$ cat src/rtl/riscv_pkg.sv
// riscv_pkg: shared RV32I decode constants, encodings and the ID/EX payload.
package riscv_pkg;
    localparam logic [6:0] OP_LW  = 7'b0000011;
    localparam logic [6:0] OP_SW  = 7'b0100011;
    localparam logic [6:0] OP_R   = 7'b0110011;
    localparam logic [6:0] OP_I   = 7'b0010011;
    localparam logic [6:0] OP_BEQ = 7'b1100011;
    localparam logic [6:0] OP_JAL = 7'b1101111;
    localparam logic [2:0] ALU_ADD = 3'b000;
    localparam logic [2:0] ALU_SUB = 3'b001;
    localparam logic [2:0] ALU_AND = 3'b010;
    localparam logic [2:0] ALU_OR  = 3'b011;
    localparam logic [2:0] ALU_SLT = 3'b101;
    typedef enum logic [1:0] {IMM_I, IMM_S, IMM_B, IMM_J} immSrc_t;
    typedef enum logic [1:0] {RES_ALU, RES_MEM, RES_PC4} resultSrc_t;
    typedef enum logic [1:0] {ALUOP_ADD, ALUOP_SUB, ALUOP_FUNCT} aluOp_t;
    typedef struct packed {
        logic        regWrite;
        logic        memWrite;
        logic        jump;
        logic        branch;
        logic        aluSrc;
        resultSrc_t  resultSrc;
        logic [2:0]  aluControl;
        logic [31:0] rd1;
        logic [31:0] rd2;
        logic [31:0] immExt;
        logic [31:0] pc;
        logic [31:0] pcPlus4;
        logic [4:0]  rd;
        logic [4:0]  rs1;
        logic [4:0]  rs2;
    } idEx_t;
endpackage

$ cat src/rtl/decode_cycle_if.sv
// decode_cycle_if: IF/ID inputs, writeback port, hazard taps and ID/EX outputs of the decode stage.
interface decode_cycle_if;
    logic [31:0] InstrD, PCD, PCPlus4D;
    logic        RegWriteW;
    logic [4:0]  RDW;
    logic [31:0] ResultW;
    logic        FlushE;
    logic [4:0]  Rs1D, Rs2D;
    logic        RegWriteE, MemWriteE, JumpE, BranchE, ALUSrcE;
    logic [1:0]  ResultSrcE;
    logic [2:0]  ALUControlE;
    logic [31:0] RD1E, RD2E, ImmExtE, PCE, PCPlus4E;
    logic [4:0]  RdE, Rs1E, Rs2E;
    modport master (
        output InstrD, PCD, PCPlus4D, RegWriteW, RDW, ResultW, FlushE,
        input  Rs1D, Rs2D, RegWriteE, MemWriteE, JumpE, BranchE, ALUSrcE, ResultSrcE,
               ALUControlE, RD1E, RD2E, ImmExtE, PCE, PCPlus4E, RdE, Rs1E, Rs2E
    );
    modport slave (
        input  InstrD, PCD, PCPlus4D, RegWriteW, RDW, ResultW, FlushE,
        output Rs1D, Rs2D, RegWriteE, MemWriteE, JumpE, BranchE, ALUSrcE, ResultSrcE,
               ALUControlE, RD1E, RD2E, ImmExtE, PCE, PCPlus4E, RdE, Rs1E, Rs2E
    );
endinterface

$ cat src/rtl/register_file.sv
// register_file: 31 writable registers plus hardwired x0, with writeback-to-read bypass.
module register_file (
    input  logic        clk,
    input  logic        rst,
    input  logic [4:0]  A1,
    input  logic [4:0]  A2,
    input  logic [4:0]  A3,
    input  logic        WE3,
    input  logic [31:0] WD3,
    output logic [31:0] RD1,
    output logic [31:0] RD2
);
    logic [31:0] regs [1:31];
    logic        wrEn;
    assign wrEn = WE3 && A3 != 5'd0;
    always_ff @(posedge clk or negedge rst) begin
        if (!rst)
            for (int i = 1; i < 32; i++) regs[i] <= '0;
        else if (wrEn)
            regs[A3] <= WD3;
    end
    // Bypass lets an instruction in decode see the value being written back this cycle
    assign RD1 = A1 == 5'd0 ? '0 : (wrEn && A3 == A1) ? WD3 : regs[A1];
    assign RD2 = A2 == 5'd0 ? '0 : (wrEn && A3 == A2) ? WD3 : regs[A2];
endmodule

$ cat src/rtl/decode_cycle.sv
// decode_cycle: RV32I decode stage -- control/ALU decode, register read, immediate
// extension and the ID/EX pipeline register.
module decode_cycle
    import riscv_pkg::*;
(
    input logic clk,
    input logic rst,
    decode_cycle_if.slave bus
);
    logic [31:0] instr, rd1, rd2, immExt;
    logic [6:0]  op;
    logic [2:0]  funct3, aluControl;
    logic        regWrite, memWrite, branch, jump, aluSrc;
    resultSrc_t  resultSrc;
    immSrc_t     immSrc;
    aluOp_t      aluOp;
    idEx_t       d, q;
    assign instr  = bus.InstrD;
    assign op     = instr[6:0];
    assign funct3 = instr[14:12];
    assign bus.Rs1D = instr[19:15];
    assign bus.Rs2D = instr[24:20];
    register_file rf (
        .clk(clk), .rst(rst), .A1(instr[19:15]), .A2(instr[24:20]), .A3(bus.RDW),
        .WE3(bus.RegWriteW), .WD3(bus.ResultW), .RD1(rd1), .RD2(rd2)
    );
    // Unknown opcodes keep every default, turning the slot into a bubble
    always_comb begin
        regWrite  = 1'b0;
        memWrite  = 1'b0;
        branch    = 1'b0;
        jump      = 1'b0;
        aluSrc    = 1'b0;
        resultSrc = RES_ALU;
        immSrc    = IMM_I;
        aluOp     = ALUOP_ADD;
        case (op)
            OP_LW:  begin regWrite = 1'b1; aluSrc = 1'b1; resultSrc = RES_MEM; end
            OP_SW:  begin memWrite = 1'b1; aluSrc = 1'b1; immSrc = IMM_S; end
            OP_R:   begin regWrite = 1'b1; aluOp = ALUOP_FUNCT; end
            OP_I:   begin regWrite = 1'b1; aluSrc = 1'b1; aluOp = ALUOP_FUNCT; end
            OP_BEQ: begin branch = 1'b1; immSrc = IMM_B; aluOp = ALUOP_SUB; end
            OP_JAL: begin regWrite = 1'b1; jump = 1'b1; resultSrc = RES_PC4; immSrc = IMM_J; end
            default: ;
        endcase
    end
    assign aluControl = aluOp == ALUOP_SUB   ? ALU_SUB :
                        aluOp != ALUOP_FUNCT ? ALU_ADD :
                        funct3 == 3'b010     ? ALU_SLT :
                        funct3 == 3'b110     ? ALU_OR  :
                        funct3 == 3'b111     ? ALU_AND :
                        (funct3 == 3'b000 && op == OP_R && instr[30]) ? ALU_SUB : ALU_ADD;
    assign immExt = immSrc == IMM_S ? {{20{instr[31]}}, instr[31:25], instr[11:7]} :
                    immSrc == IMM_B ? {{20{instr[31]}}, instr[7], instr[30:25], instr[11:8], 1'b0} :
                    immSrc == IMM_J ? {{12{instr[31]}}, instr[19:12], instr[20], instr[30:21], 1'b0} :
                                      {{20{instr[31]}}, instr[31:20]};
    assign d = '{regWrite: regWrite, memWrite: memWrite, jump: jump, branch: branch,
                 aluSrc: aluSrc, resultSrc: resultSrc, aluControl: aluControl,
                 rd1: rd1, rd2: rd2, immExt: immExt, pc: bus.PCD, pcPlus4: bus.PCPlus4D,
                 rd: instr[11:7], rs1: instr[19:15], rs2: instr[24:20]};
    // Flush zeroes the indices too so forwarding never matches a bubble
    always_ff @(posedge clk or negedge rst) begin
        if (!rst)            q <= '0;
        else if (bus.FlushE) q <= '0;
        else                 q <= d;
    end
    assign bus.RegWriteE   = q.regWrite;
    assign bus.MemWriteE   = q.memWrite;
    assign bus.JumpE       = q.jump;
    assign bus.BranchE     = q.branch;
    assign bus.ALUSrcE     = q.aluSrc;
    assign bus.ResultSrcE  = q.resultSrc;
    assign bus.ALUControlE = q.aluControl;
    assign bus.RD1E        = q.rd1;
    assign bus.RD2E        = q.rd2;
    assign bus.ImmExtE     = q.immExt;
    assign bus.PCE         = q.pc;
    assign bus.PCPlus4E    = q.pcPlus4;
    assign bus.RdE         = q.rd;
    assign bus.Rs1E        = q.rs1;
    assign bus.Rs2E        = q.rs2;
endmodule

$ cat src/flat_wrapper.sv
// flat-port wrapper written by rule: the top's interface ports become plain ports
module decode_cycle_flat import riscv_pkg::*;
  (clk, rst, bus_InstrD, bus_PCD, bus_PCPlus4D, bus_RegWriteW, bus_RDW, bus_ResultW, bus_FlushE, bus_Rs1D, bus_Rs2D, bus_RegWriteE, bus_MemWriteE, bus_JumpE, bus_BranchE, bus_ALUSrcE, bus_ResultSrcE, bus_ALUControlE, bus_RD1E, bus_RD2E, bus_ImmExtE, bus_PCE, bus_PCPlus4E, bus_RdE, bus_Rs1E, bus_Rs2E);
  decode_cycle_if bus_i ();
  input logic clk;
  input logic rst;
  input wire logic [$bits(bus_i.InstrD)-1:0] bus_InstrD;
  input wire logic [$bits(bus_i.PCD)-1:0] bus_PCD;
  input wire logic [$bits(bus_i.PCPlus4D)-1:0] bus_PCPlus4D;
  input wire logic [$bits(bus_i.RegWriteW)-1:0] bus_RegWriteW;
  input wire logic [$bits(bus_i.RDW)-1:0] bus_RDW;
  input wire logic [$bits(bus_i.ResultW)-1:0] bus_ResultW;
  input wire logic [$bits(bus_i.FlushE)-1:0] bus_FlushE;
  output wire logic [$bits(bus_i.Rs1D)-1:0] bus_Rs1D;
  output wire logic [$bits(bus_i.Rs2D)-1:0] bus_Rs2D;
  output wire logic [$bits(bus_i.RegWriteE)-1:0] bus_RegWriteE;
  output wire logic [$bits(bus_i.MemWriteE)-1:0] bus_MemWriteE;
  output wire logic [$bits(bus_i.JumpE)-1:0] bus_JumpE;
  output wire logic [$bits(bus_i.BranchE)-1:0] bus_BranchE;
  output wire logic [$bits(bus_i.ALUSrcE)-1:0] bus_ALUSrcE;
  output wire logic [$bits(bus_i.ResultSrcE)-1:0] bus_ResultSrcE;
  output wire logic [$bits(bus_i.ALUControlE)-1:0] bus_ALUControlE;
  output wire logic [$bits(bus_i.RD1E)-1:0] bus_RD1E;
  output wire logic [$bits(bus_i.RD2E)-1:0] bus_RD2E;
  output wire logic [$bits(bus_i.ImmExtE)-1:0] bus_ImmExtE;
  output wire logic [$bits(bus_i.PCE)-1:0] bus_PCE;
  output wire logic [$bits(bus_i.PCPlus4E)-1:0] bus_PCPlus4E;
  output wire logic [$bits(bus_i.RdE)-1:0] bus_RdE;
  output wire logic [$bits(bus_i.Rs1E)-1:0] bus_Rs1E;
  output wire logic [$bits(bus_i.Rs2E)-1:0] bus_Rs2E;
  assign bus_i.InstrD = bus_InstrD;
  assign bus_i.PCD = bus_PCD;
  assign bus_i.PCPlus4D = bus_PCPlus4D;
  assign bus_i.RegWriteW = bus_RegWriteW;
  assign bus_i.RDW = bus_RDW;
  assign bus_i.ResultW = bus_ResultW;
  assign bus_i.FlushE = bus_FlushE;
  assign bus_Rs1D = bus_i.Rs1D;
  assign bus_Rs2D = bus_i.Rs2D;
  assign bus_RegWriteE = bus_i.RegWriteE;
  assign bus_MemWriteE = bus_i.MemWriteE;
  assign bus_JumpE = bus_i.JumpE;
  assign bus_BranchE = bus_i.BranchE;
  assign bus_ALUSrcE = bus_i.ALUSrcE;
  assign bus_ResultSrcE = bus_i.ResultSrcE;
  assign bus_ALUControlE = bus_i.ALUControlE;
  assign bus_RD1E = bus_i.RD1E;
  assign bus_RD2E = bus_i.RD2E;
  assign bus_ImmExtE = bus_i.ImmExtE;
  assign bus_PCE = bus_i.PCE;
  assign bus_PCPlus4E = bus_i.PCPlus4E;
  assign bus_RdE = bus_i.RdE;
  assign bus_Rs1E = bus_i.Rs1E;
  assign bus_Rs2E = bus_i.Rs2E;
  decode_cycle u_core (.clk(clk), .rst(rst), .bus(bus_i));
endmodule
$ cat config.mk
export PLATFORM = ihp-sg13g2
export DESIGN_NAME = decode_cycle_flat
export DESIGN_NICKNAME = d
export VERILOG_FILES = /design/src/rtl/riscv_pkg.sv /design/src/rtl/decode_cycle_if.sv /design/src/rtl/register_file.sv /design/src/rtl/decode_cycle.sv /design/src/flat_wrapper.sv
export SDC_FILE = /design/constraint.sdc
export NUM_CORES = 2
export LEC_CHECK = 0
export ABC_AREA = 1
export BUFFER_PORTS_ARGS = -buffer_cell sg13g2_buf_4
export CORE_MARGIN = 20
export CORE_UTILIZATION = 28
export CTS_CLUSTER_SIZE = 4
export DETAILED_ROUTE_END_ITERATION = 8
export REMOVE_ABC_BUFFERS = 1
export SETUP_SLACK_MARGIN = 0.5
export SKIP_CTS_REPAIR_TIMING = 1
export SLEW_MARGIN = 20
export SYNTH_ARGS = -nofsm -noshare
export SYNTH_HDL_FRONTEND = slang
export SYNTH_SLANG_ARGS = --single-unit
$ cat constraint.sdc
create_clock -name clk -period 1.25 [get_ports clk]
set_input_delay 0.1875 -clock clk [delete_from_list [all_inputs] [get_ports clk]]
set_output_delay 0.1875 -clock clk [all_outputs]
set_load 0.1 [all_outputs]
Word level (Yosys, flattened, before mapping)
Index checks and enable logic that the tools add are counted.
Widths: inputs -> output; s select.
{"block": "totals", "register_bits": 1177, "in_bits": 137}
{"block": "op_classes", "mux": 31, "n_bitwise": 3, "eq_ne": 16, "n_lt_le_gt_ge": 4, "n_reduce_logical": 13}
{"op": "$bwmux 992", "count": 1}
{"op": "$bmux 32 s5", "count": 2}
{"op": "$mux 32", "count": 9}
{"op": "$mux 185", "count": 1}
{"op": "$demux 32 s5", "count": 1}
{"op": "$mux 20", "count": 3}
{"op": "$ge 6x6->1 const B", "count": 3}
{"op": "$not 5->6", "count": 3}
{"op": "$mux 3", "count": 5}
{"op": "$eq 7x6->1 const B", "count": 2}
{"op": "$eq 7x7->1 const B", "count": 2}
{"op": "$eq 5x5->1", "count": 2}
{"op": "$logic_not 5->1", "count": 2}
{"op": "$pmux 2 s2", "count": 2}
{"op": "$eq 7x2->1 const B", "count": 1}
{"op": "$eq 7x5->1 const B", "count": 1}
{"op": "$eq 3x3->1 const B", "count": 2}
{"op": "$logic_and 1x1->1", "count": 6}
{"op": "$lt 6x1->1 const B", "count": 1}
{"op": "$mux 1", "count": 6}
{"op": "$pmux 2 s3", "count": 1}
{"op": "$reduce_bool 5->1", "count": 1}
{"op": "$eq 2x1->1 const B", "count": 2}
{"op": "$eq 2x2->1 const B", "count": 2}
{"op": "other kinds (6)", "count": 6}

Depth between registers and ports, before layout
{"block": "depth", "ltp_word": 10, "ltp_mapped": 14}

Modules after synthesis
From an unflattened synthesis, not the netlist that was laid out.
{"block": "hier_totals", "hier_cells": 8662, "area_unflattened_um2": 126187.1}
{"module": "register_file", "instances": 1, "seq_area_each_um2": 48596.9, "area_per_inst_um2": 115424.1, "cells_each": 8225}
{"module": "decode_cycle", "instances": 1, "seq_area_each_um2": 8475.1, "area_per_inst_um2": 10763.0, "cells_each": 437}

Worst setup path before layout
OpenSTA, ideal clock, no wires.
{"block": "synth_path", "kind": "register -> output", "startpoint": "reg, netlist name u_core.bus.ImmExtE[30]", "endpoint": "out bus_ImmExtE[21]", "slack_ps": 125, "arrival_ps": 937, "path_stages_with_launch": 2, "n_path_buf": 1, "cell_sequence": "dfrbpq_1 buf_1"}
{"item": "end, declared", "line_no": "flat_wrapper.sv:25", "source": "output wire logic [$bits(bus_i.ImmExtE)-1:0] bus_ImmExtE;"}

Final worst setup path
{"block": "layout_path", "startpoint": "in bus_InstrD[4]", "endpoint": "reg u_core.q, in the netlist u_core.bus.ImmExtE[18]"}
{"block": "layout_between", "elab_chain_cells": 7, "word_cells_on_any_way": 11, "classes_between": "eq/ne: 6; mux: 5"}
{"item": "start, declared", "line_no": "flat_wrapper.sv:7", "source": "input wire logic [$bits(bus_i.InstrD)-1:0] bus_InstrD;"}
{"item": "$eq 7x7->1 / $eq 7x6->1 (equally long branches)", "line_no": "decode_cycle.sv:37", "source": "case (op)"}
{"item": "$pmux 2 s3 *", "line_no": "decode_cycle.sv:37"}
{"item": "$eq 2x2->1", "line_no": "decode_cycle.sv:55", "source": "immSrc == IMM_J ? {{12{instr[31]}}, instr[19:12], instr[20], instr[30:21], 1'b0} :"}
{"item": "$mux 20", "line_no": "decode_cycle.sv:55"}
{"item": "$mux 20", "line_no": "decode_cycle.sv:54", "source": "immSrc == IMM_B ? {{20{instr[31]}}, instr[7], instr[30:25], instr[11:8], 1'b0} :"}
{"item": "$mux 20 *", "line_no": "decode_cycle.sv:53", "source": "assign immExt = immSrc == IMM_S ? {{20{instr[31]}}, instr[31:25], instr[11:7]} :"}
{"item": "$mux 185 *", "line_no": "decode_cycle.sv:64", "source": "else if (bus.FlushE) q <= '0;"}
{"item": "end signal, assigned", "line_no": "decode_cycle.sv:63", "source": "if (!rst) q <= '0;"}
{"item": "end signal, assigned", "line_no": "decode_cycle.sv:64"}
{"item": "end signal, assigned", "line_no": "decode_cycle.sv:65", "source": "else q <= d;"}
{"item": "end, declared", "line_no": "decode_cycle.sv:17", "source": "idEx_t d, q;"}
Every way passes the cells marked *; elsewhere a longest branch is shown, timed or not.
A chain may end at the register's enable or synchronous reset.

==> summary.txt <==
Finish
  • Seq. cell area: 57400 sq um
  • Post-route cell area: 165000 sq um
  • Fin util: 37.0%
  • Most frequent cells in the layout: nand2_1 (2195), o21ai_1 (1615), dfrbpq_1 (1000), buf_1 (741), a21oi_1 (628)
  • Commonest non-fill, non-tap cell in the layout: nand2_1
  • Diodes inserted: 0
  • Area of the multi-input gates: 50000 sq um
  • Layout area overhead: 31.3%
  • Nets: 10.4k
  • Share of layout cells above drive strength 1: 22.2%
  • Fillcell total: 27.3k

Global routing
  • GRT Residual Overflow: 0
  • Vias in the first global route: 63.4k
  • Largest net degree at the start of global routing: 17
  • Tot GR Track Use: 9.12%
  • Initial antenna violation count: 3
  • Global-route wire length before repair: 524000 microns

Detailed routing
  • First-pass DRT Iterations: 5
  • Initial DRC Count: 4683
  • Avg WL per Cell: 36.9 microns
  • Post-route ant nets: 0
  • DRC: 0
  • Drt total wl: 379000 microns
  • Vias: 66.9k
  • Vias per cell: 6.53

Worst setup path
  • Crit-path max FO: 6
  • Crit-path cells: buf_4 -> dlygate4sd3_1 -> inv_2 -> nand2_1 -> nor2_1 -> nand4_1 -> nor2_2 -> inv_4 -> buf_1 -> o21ai_1
  • Crit path max-delay cell type: dlygate4sd3_1
  • Critical path type: in2reg
  • Startpoint Class: input port
  • Buf+Inv Stages, Crit Path: 5
  • Crit path required time: 1.56 ns
  • Crit path DAT: 1.42 ns
  • Largest stage delay, worst path: 0.41 ns
  • Critical path's top delay family: buffers and inverters
  • Crit. End Element: register

Timing
  • RSZ-0062 raised after global routing: yes
  • Final setup viols: 0
  • Period utilization: 88.5%
  • Fin. Hold Viols: 1
  • Setup TNS: 0 ns
  • Max Slew Vio Count: 0
  • Slew Limit Headroom: 87.7%
  • Hold_ws: -0.0232 ns
  • Clock skew: 0.0296 ns
  • Max Freq: 0.904 GHz
  • Slew @ Worst Pin: 0.308 ns
  • Post-layout min period: 1.11 ns
  • Pins over their fanout limit: 1

Placement
  • Port Buffers: 331
  • DPL Wire Length: 282000 microns
  • Post-DP Area: 140000 sq um
  • RePlAce Congestion: 0.540

Floorplan
  • Initial Utilization: 28.2%
  • Num rows: 176
  • Die area: 503000 sq um
  • IO Count: 332
  • Die Y: 709 microns
  • Die width: 709 microns
  • Core footprint: 445000 sq um
  • Tap cells: 0

Synth
  • Synth Cell Area: 125000 sq um
  • Cell count after synthesis: 8336
  • Cell variety after synth: 35
  • Syn avg cell area: 15.0 sq um
  • Yosys reg bits: 1165
  • Yosys synthesis warning count: 1
  • Register area share after synthesis: 45.6%

Power
  • Leak: 19100 nW
  • Comb pwr share: 11.4%
  • Sw Share: 20.9%
  • VDD IR-drop max: 24.8 mV
  • Register share of total power: 43.8%
  • Total Power: 142 mW
  • Power per cell area: 862 nW/um^2
  • Internal power: 112 mW
  • Clk pwr share: 44.9%
  • Sw power: 29.7 mW

Status
  • Violated checks: negative hold slack, max-fanout violations
  • Status: finished with violations

Clock network
  • Clock Latency Late Sink: 0.46 ns
  • Total CTS buffers: 373
  • CTS tree: built
  • CTS Root Buffer Type: buf_16
  • CTS Buffer Depth: 4
  • Clk sink count: 1165
  • Reg clk slew, reported paths: 0.02 ns
  • H-tree levels: 6

Hold path
  • HP Class: in2reg

Run
  • Max-cap violations: 0
final timing paths:
check / start / end / slack (ns) / cells after the start
worst max-delay path: bus_InstrD[4] / u_core.bus.ImmExtE[18] / 0.14 / 10
worst min-delay path: bus_InstrD[2] / u_core.bus.JumpE / -0.02 / 3
worst max register to register: u_core.rf.regs[807] / u_core.bus.RD2E[7] / 0.19 / 9
worst min register to register: u_core.rf.regs[207] / u_core.rf.regs[207] / 0.28 / 2
max in group asynchronous: rst / u_core.rf.regs[107] / 0.39 / 7
min in group asynchronous: rst / u_core.rf.regs[497] / 0.19 / 3
layout make-up:
type / count / area share (%)
sequential: 1165 / 34.9
multi-input combinational: 5904 / 30.4
timing repair buffer: 2334 / 22.1
clock buffer: 401 / 11.1
inverter: 449 / 1.62
clock inverter: 2 / 0.00772
layer usage:
layer / global-route usage, % / vias up / part of all wire (%) / wire [microns]
Metal1: - / 32200 / - / -
Metal2: 20.2 / 31900 / 46 / 174000
Metal3: 16.1 / 2732 / 48 / 180000
Metal4: 0.518 / 63 / 6.0 / 22700
Metal5: 0.0546 / - / 0.33 / 1260
metrics by stage:
stage	cells	setup slack, ns
finish	10300	0.143
CTS	10100	-0.167
floorplan	7518	-2.40
global placement	9646	-0.390
detailed placement	9661	-0.606
global route	10300	0.0114
tightest hold or removal path, stage by stage:
cell	delay (ns)
buf_4	0.06
nand4_1	0.07
nor2_2	0.06
cells by family after synthesis:
family / synth area share [%]
mux: 0.0145
flops: 45.6
compound gates: 17.2
simple gates: 22.1
xor+xnor: 0.116
buf+inv: 15.0
state kept, by name, summed over array words and instances, names as in the netlist:
register	flops
u_core.bus.ResultSrcE	1
u_core.bus.RegWriteE	1
u_core.bus.PCPlus4E	32
u_core.bus.ALUSrcE	1
u_core.bus.ALUControlE	3
u_core.bus.RdE	5
u_core.bus.MemWriteE	1
u_core.bus.JumpE	1
u_core.bus.ImmExtE	21
u_core.bus.PCE	32
u_core.bus.Rs2E	5
u_core.bus.RD1E	32
u_core.bus.BranchE	1
u_core.bus.RD2E	32
u_core.bus.Rs1E	5
u_core.rf.regs	992
power groups by stage:
stage / Clock [mW] / Sequential [mW] / Combinational (mW)
after global placement: 0 / 62.0 / 14.5
after floorplan: 0 / 61.9 / 6.92
after global routing: 65.3 / 62.5 / 17.6
after CTS: 63.3 / 61.7 / 14.9
after detailed placement: 0 / 62.0 / 14.8
final: 63.6 / 62.1 / 16.2
synthesized netlist by cell type:
cell type  instances  area share [%]
buf_8            391             7.4
nor3_2             8            0.10
nand2_1         2258              13
nor4_2             2           0.035
o21ai_1         1615              12
a21oi_2           34            0.39
nand2_2           13            0.11
xor2_1             6           0.070
nor2b_1          106            0.77
or3_1              1           0.010
dfrbpq_1        1165              46
nor2_1           324             1.9
xnor2_1            4           0.046
inv_2              6           0.035
nand2b_1         155             1.1
a21oi_1          665             4.8
nand4_1           10           0.087
inv_1            431             1.9
buf_1            168            0.97
inv_8              5           0.072
nor3_1            64            0.46
a22oi_1           36            0.31
inv_16             1           0.028
nor2_2             7           0.061
nand3_1          573             4.1
mux2_1             1           0.014
inv_4              6           0.052
a21o_1             3           0.030
and3_1             1           0.010
buf_2             41            0.30
and2_1             1          0.0072
buf_16            73             2.6
buf_4            145             1.7
nor4_1             1          0.0087
nand3b_1          16            0.16
Note: power is estimated with default switching activity, not from simulation.
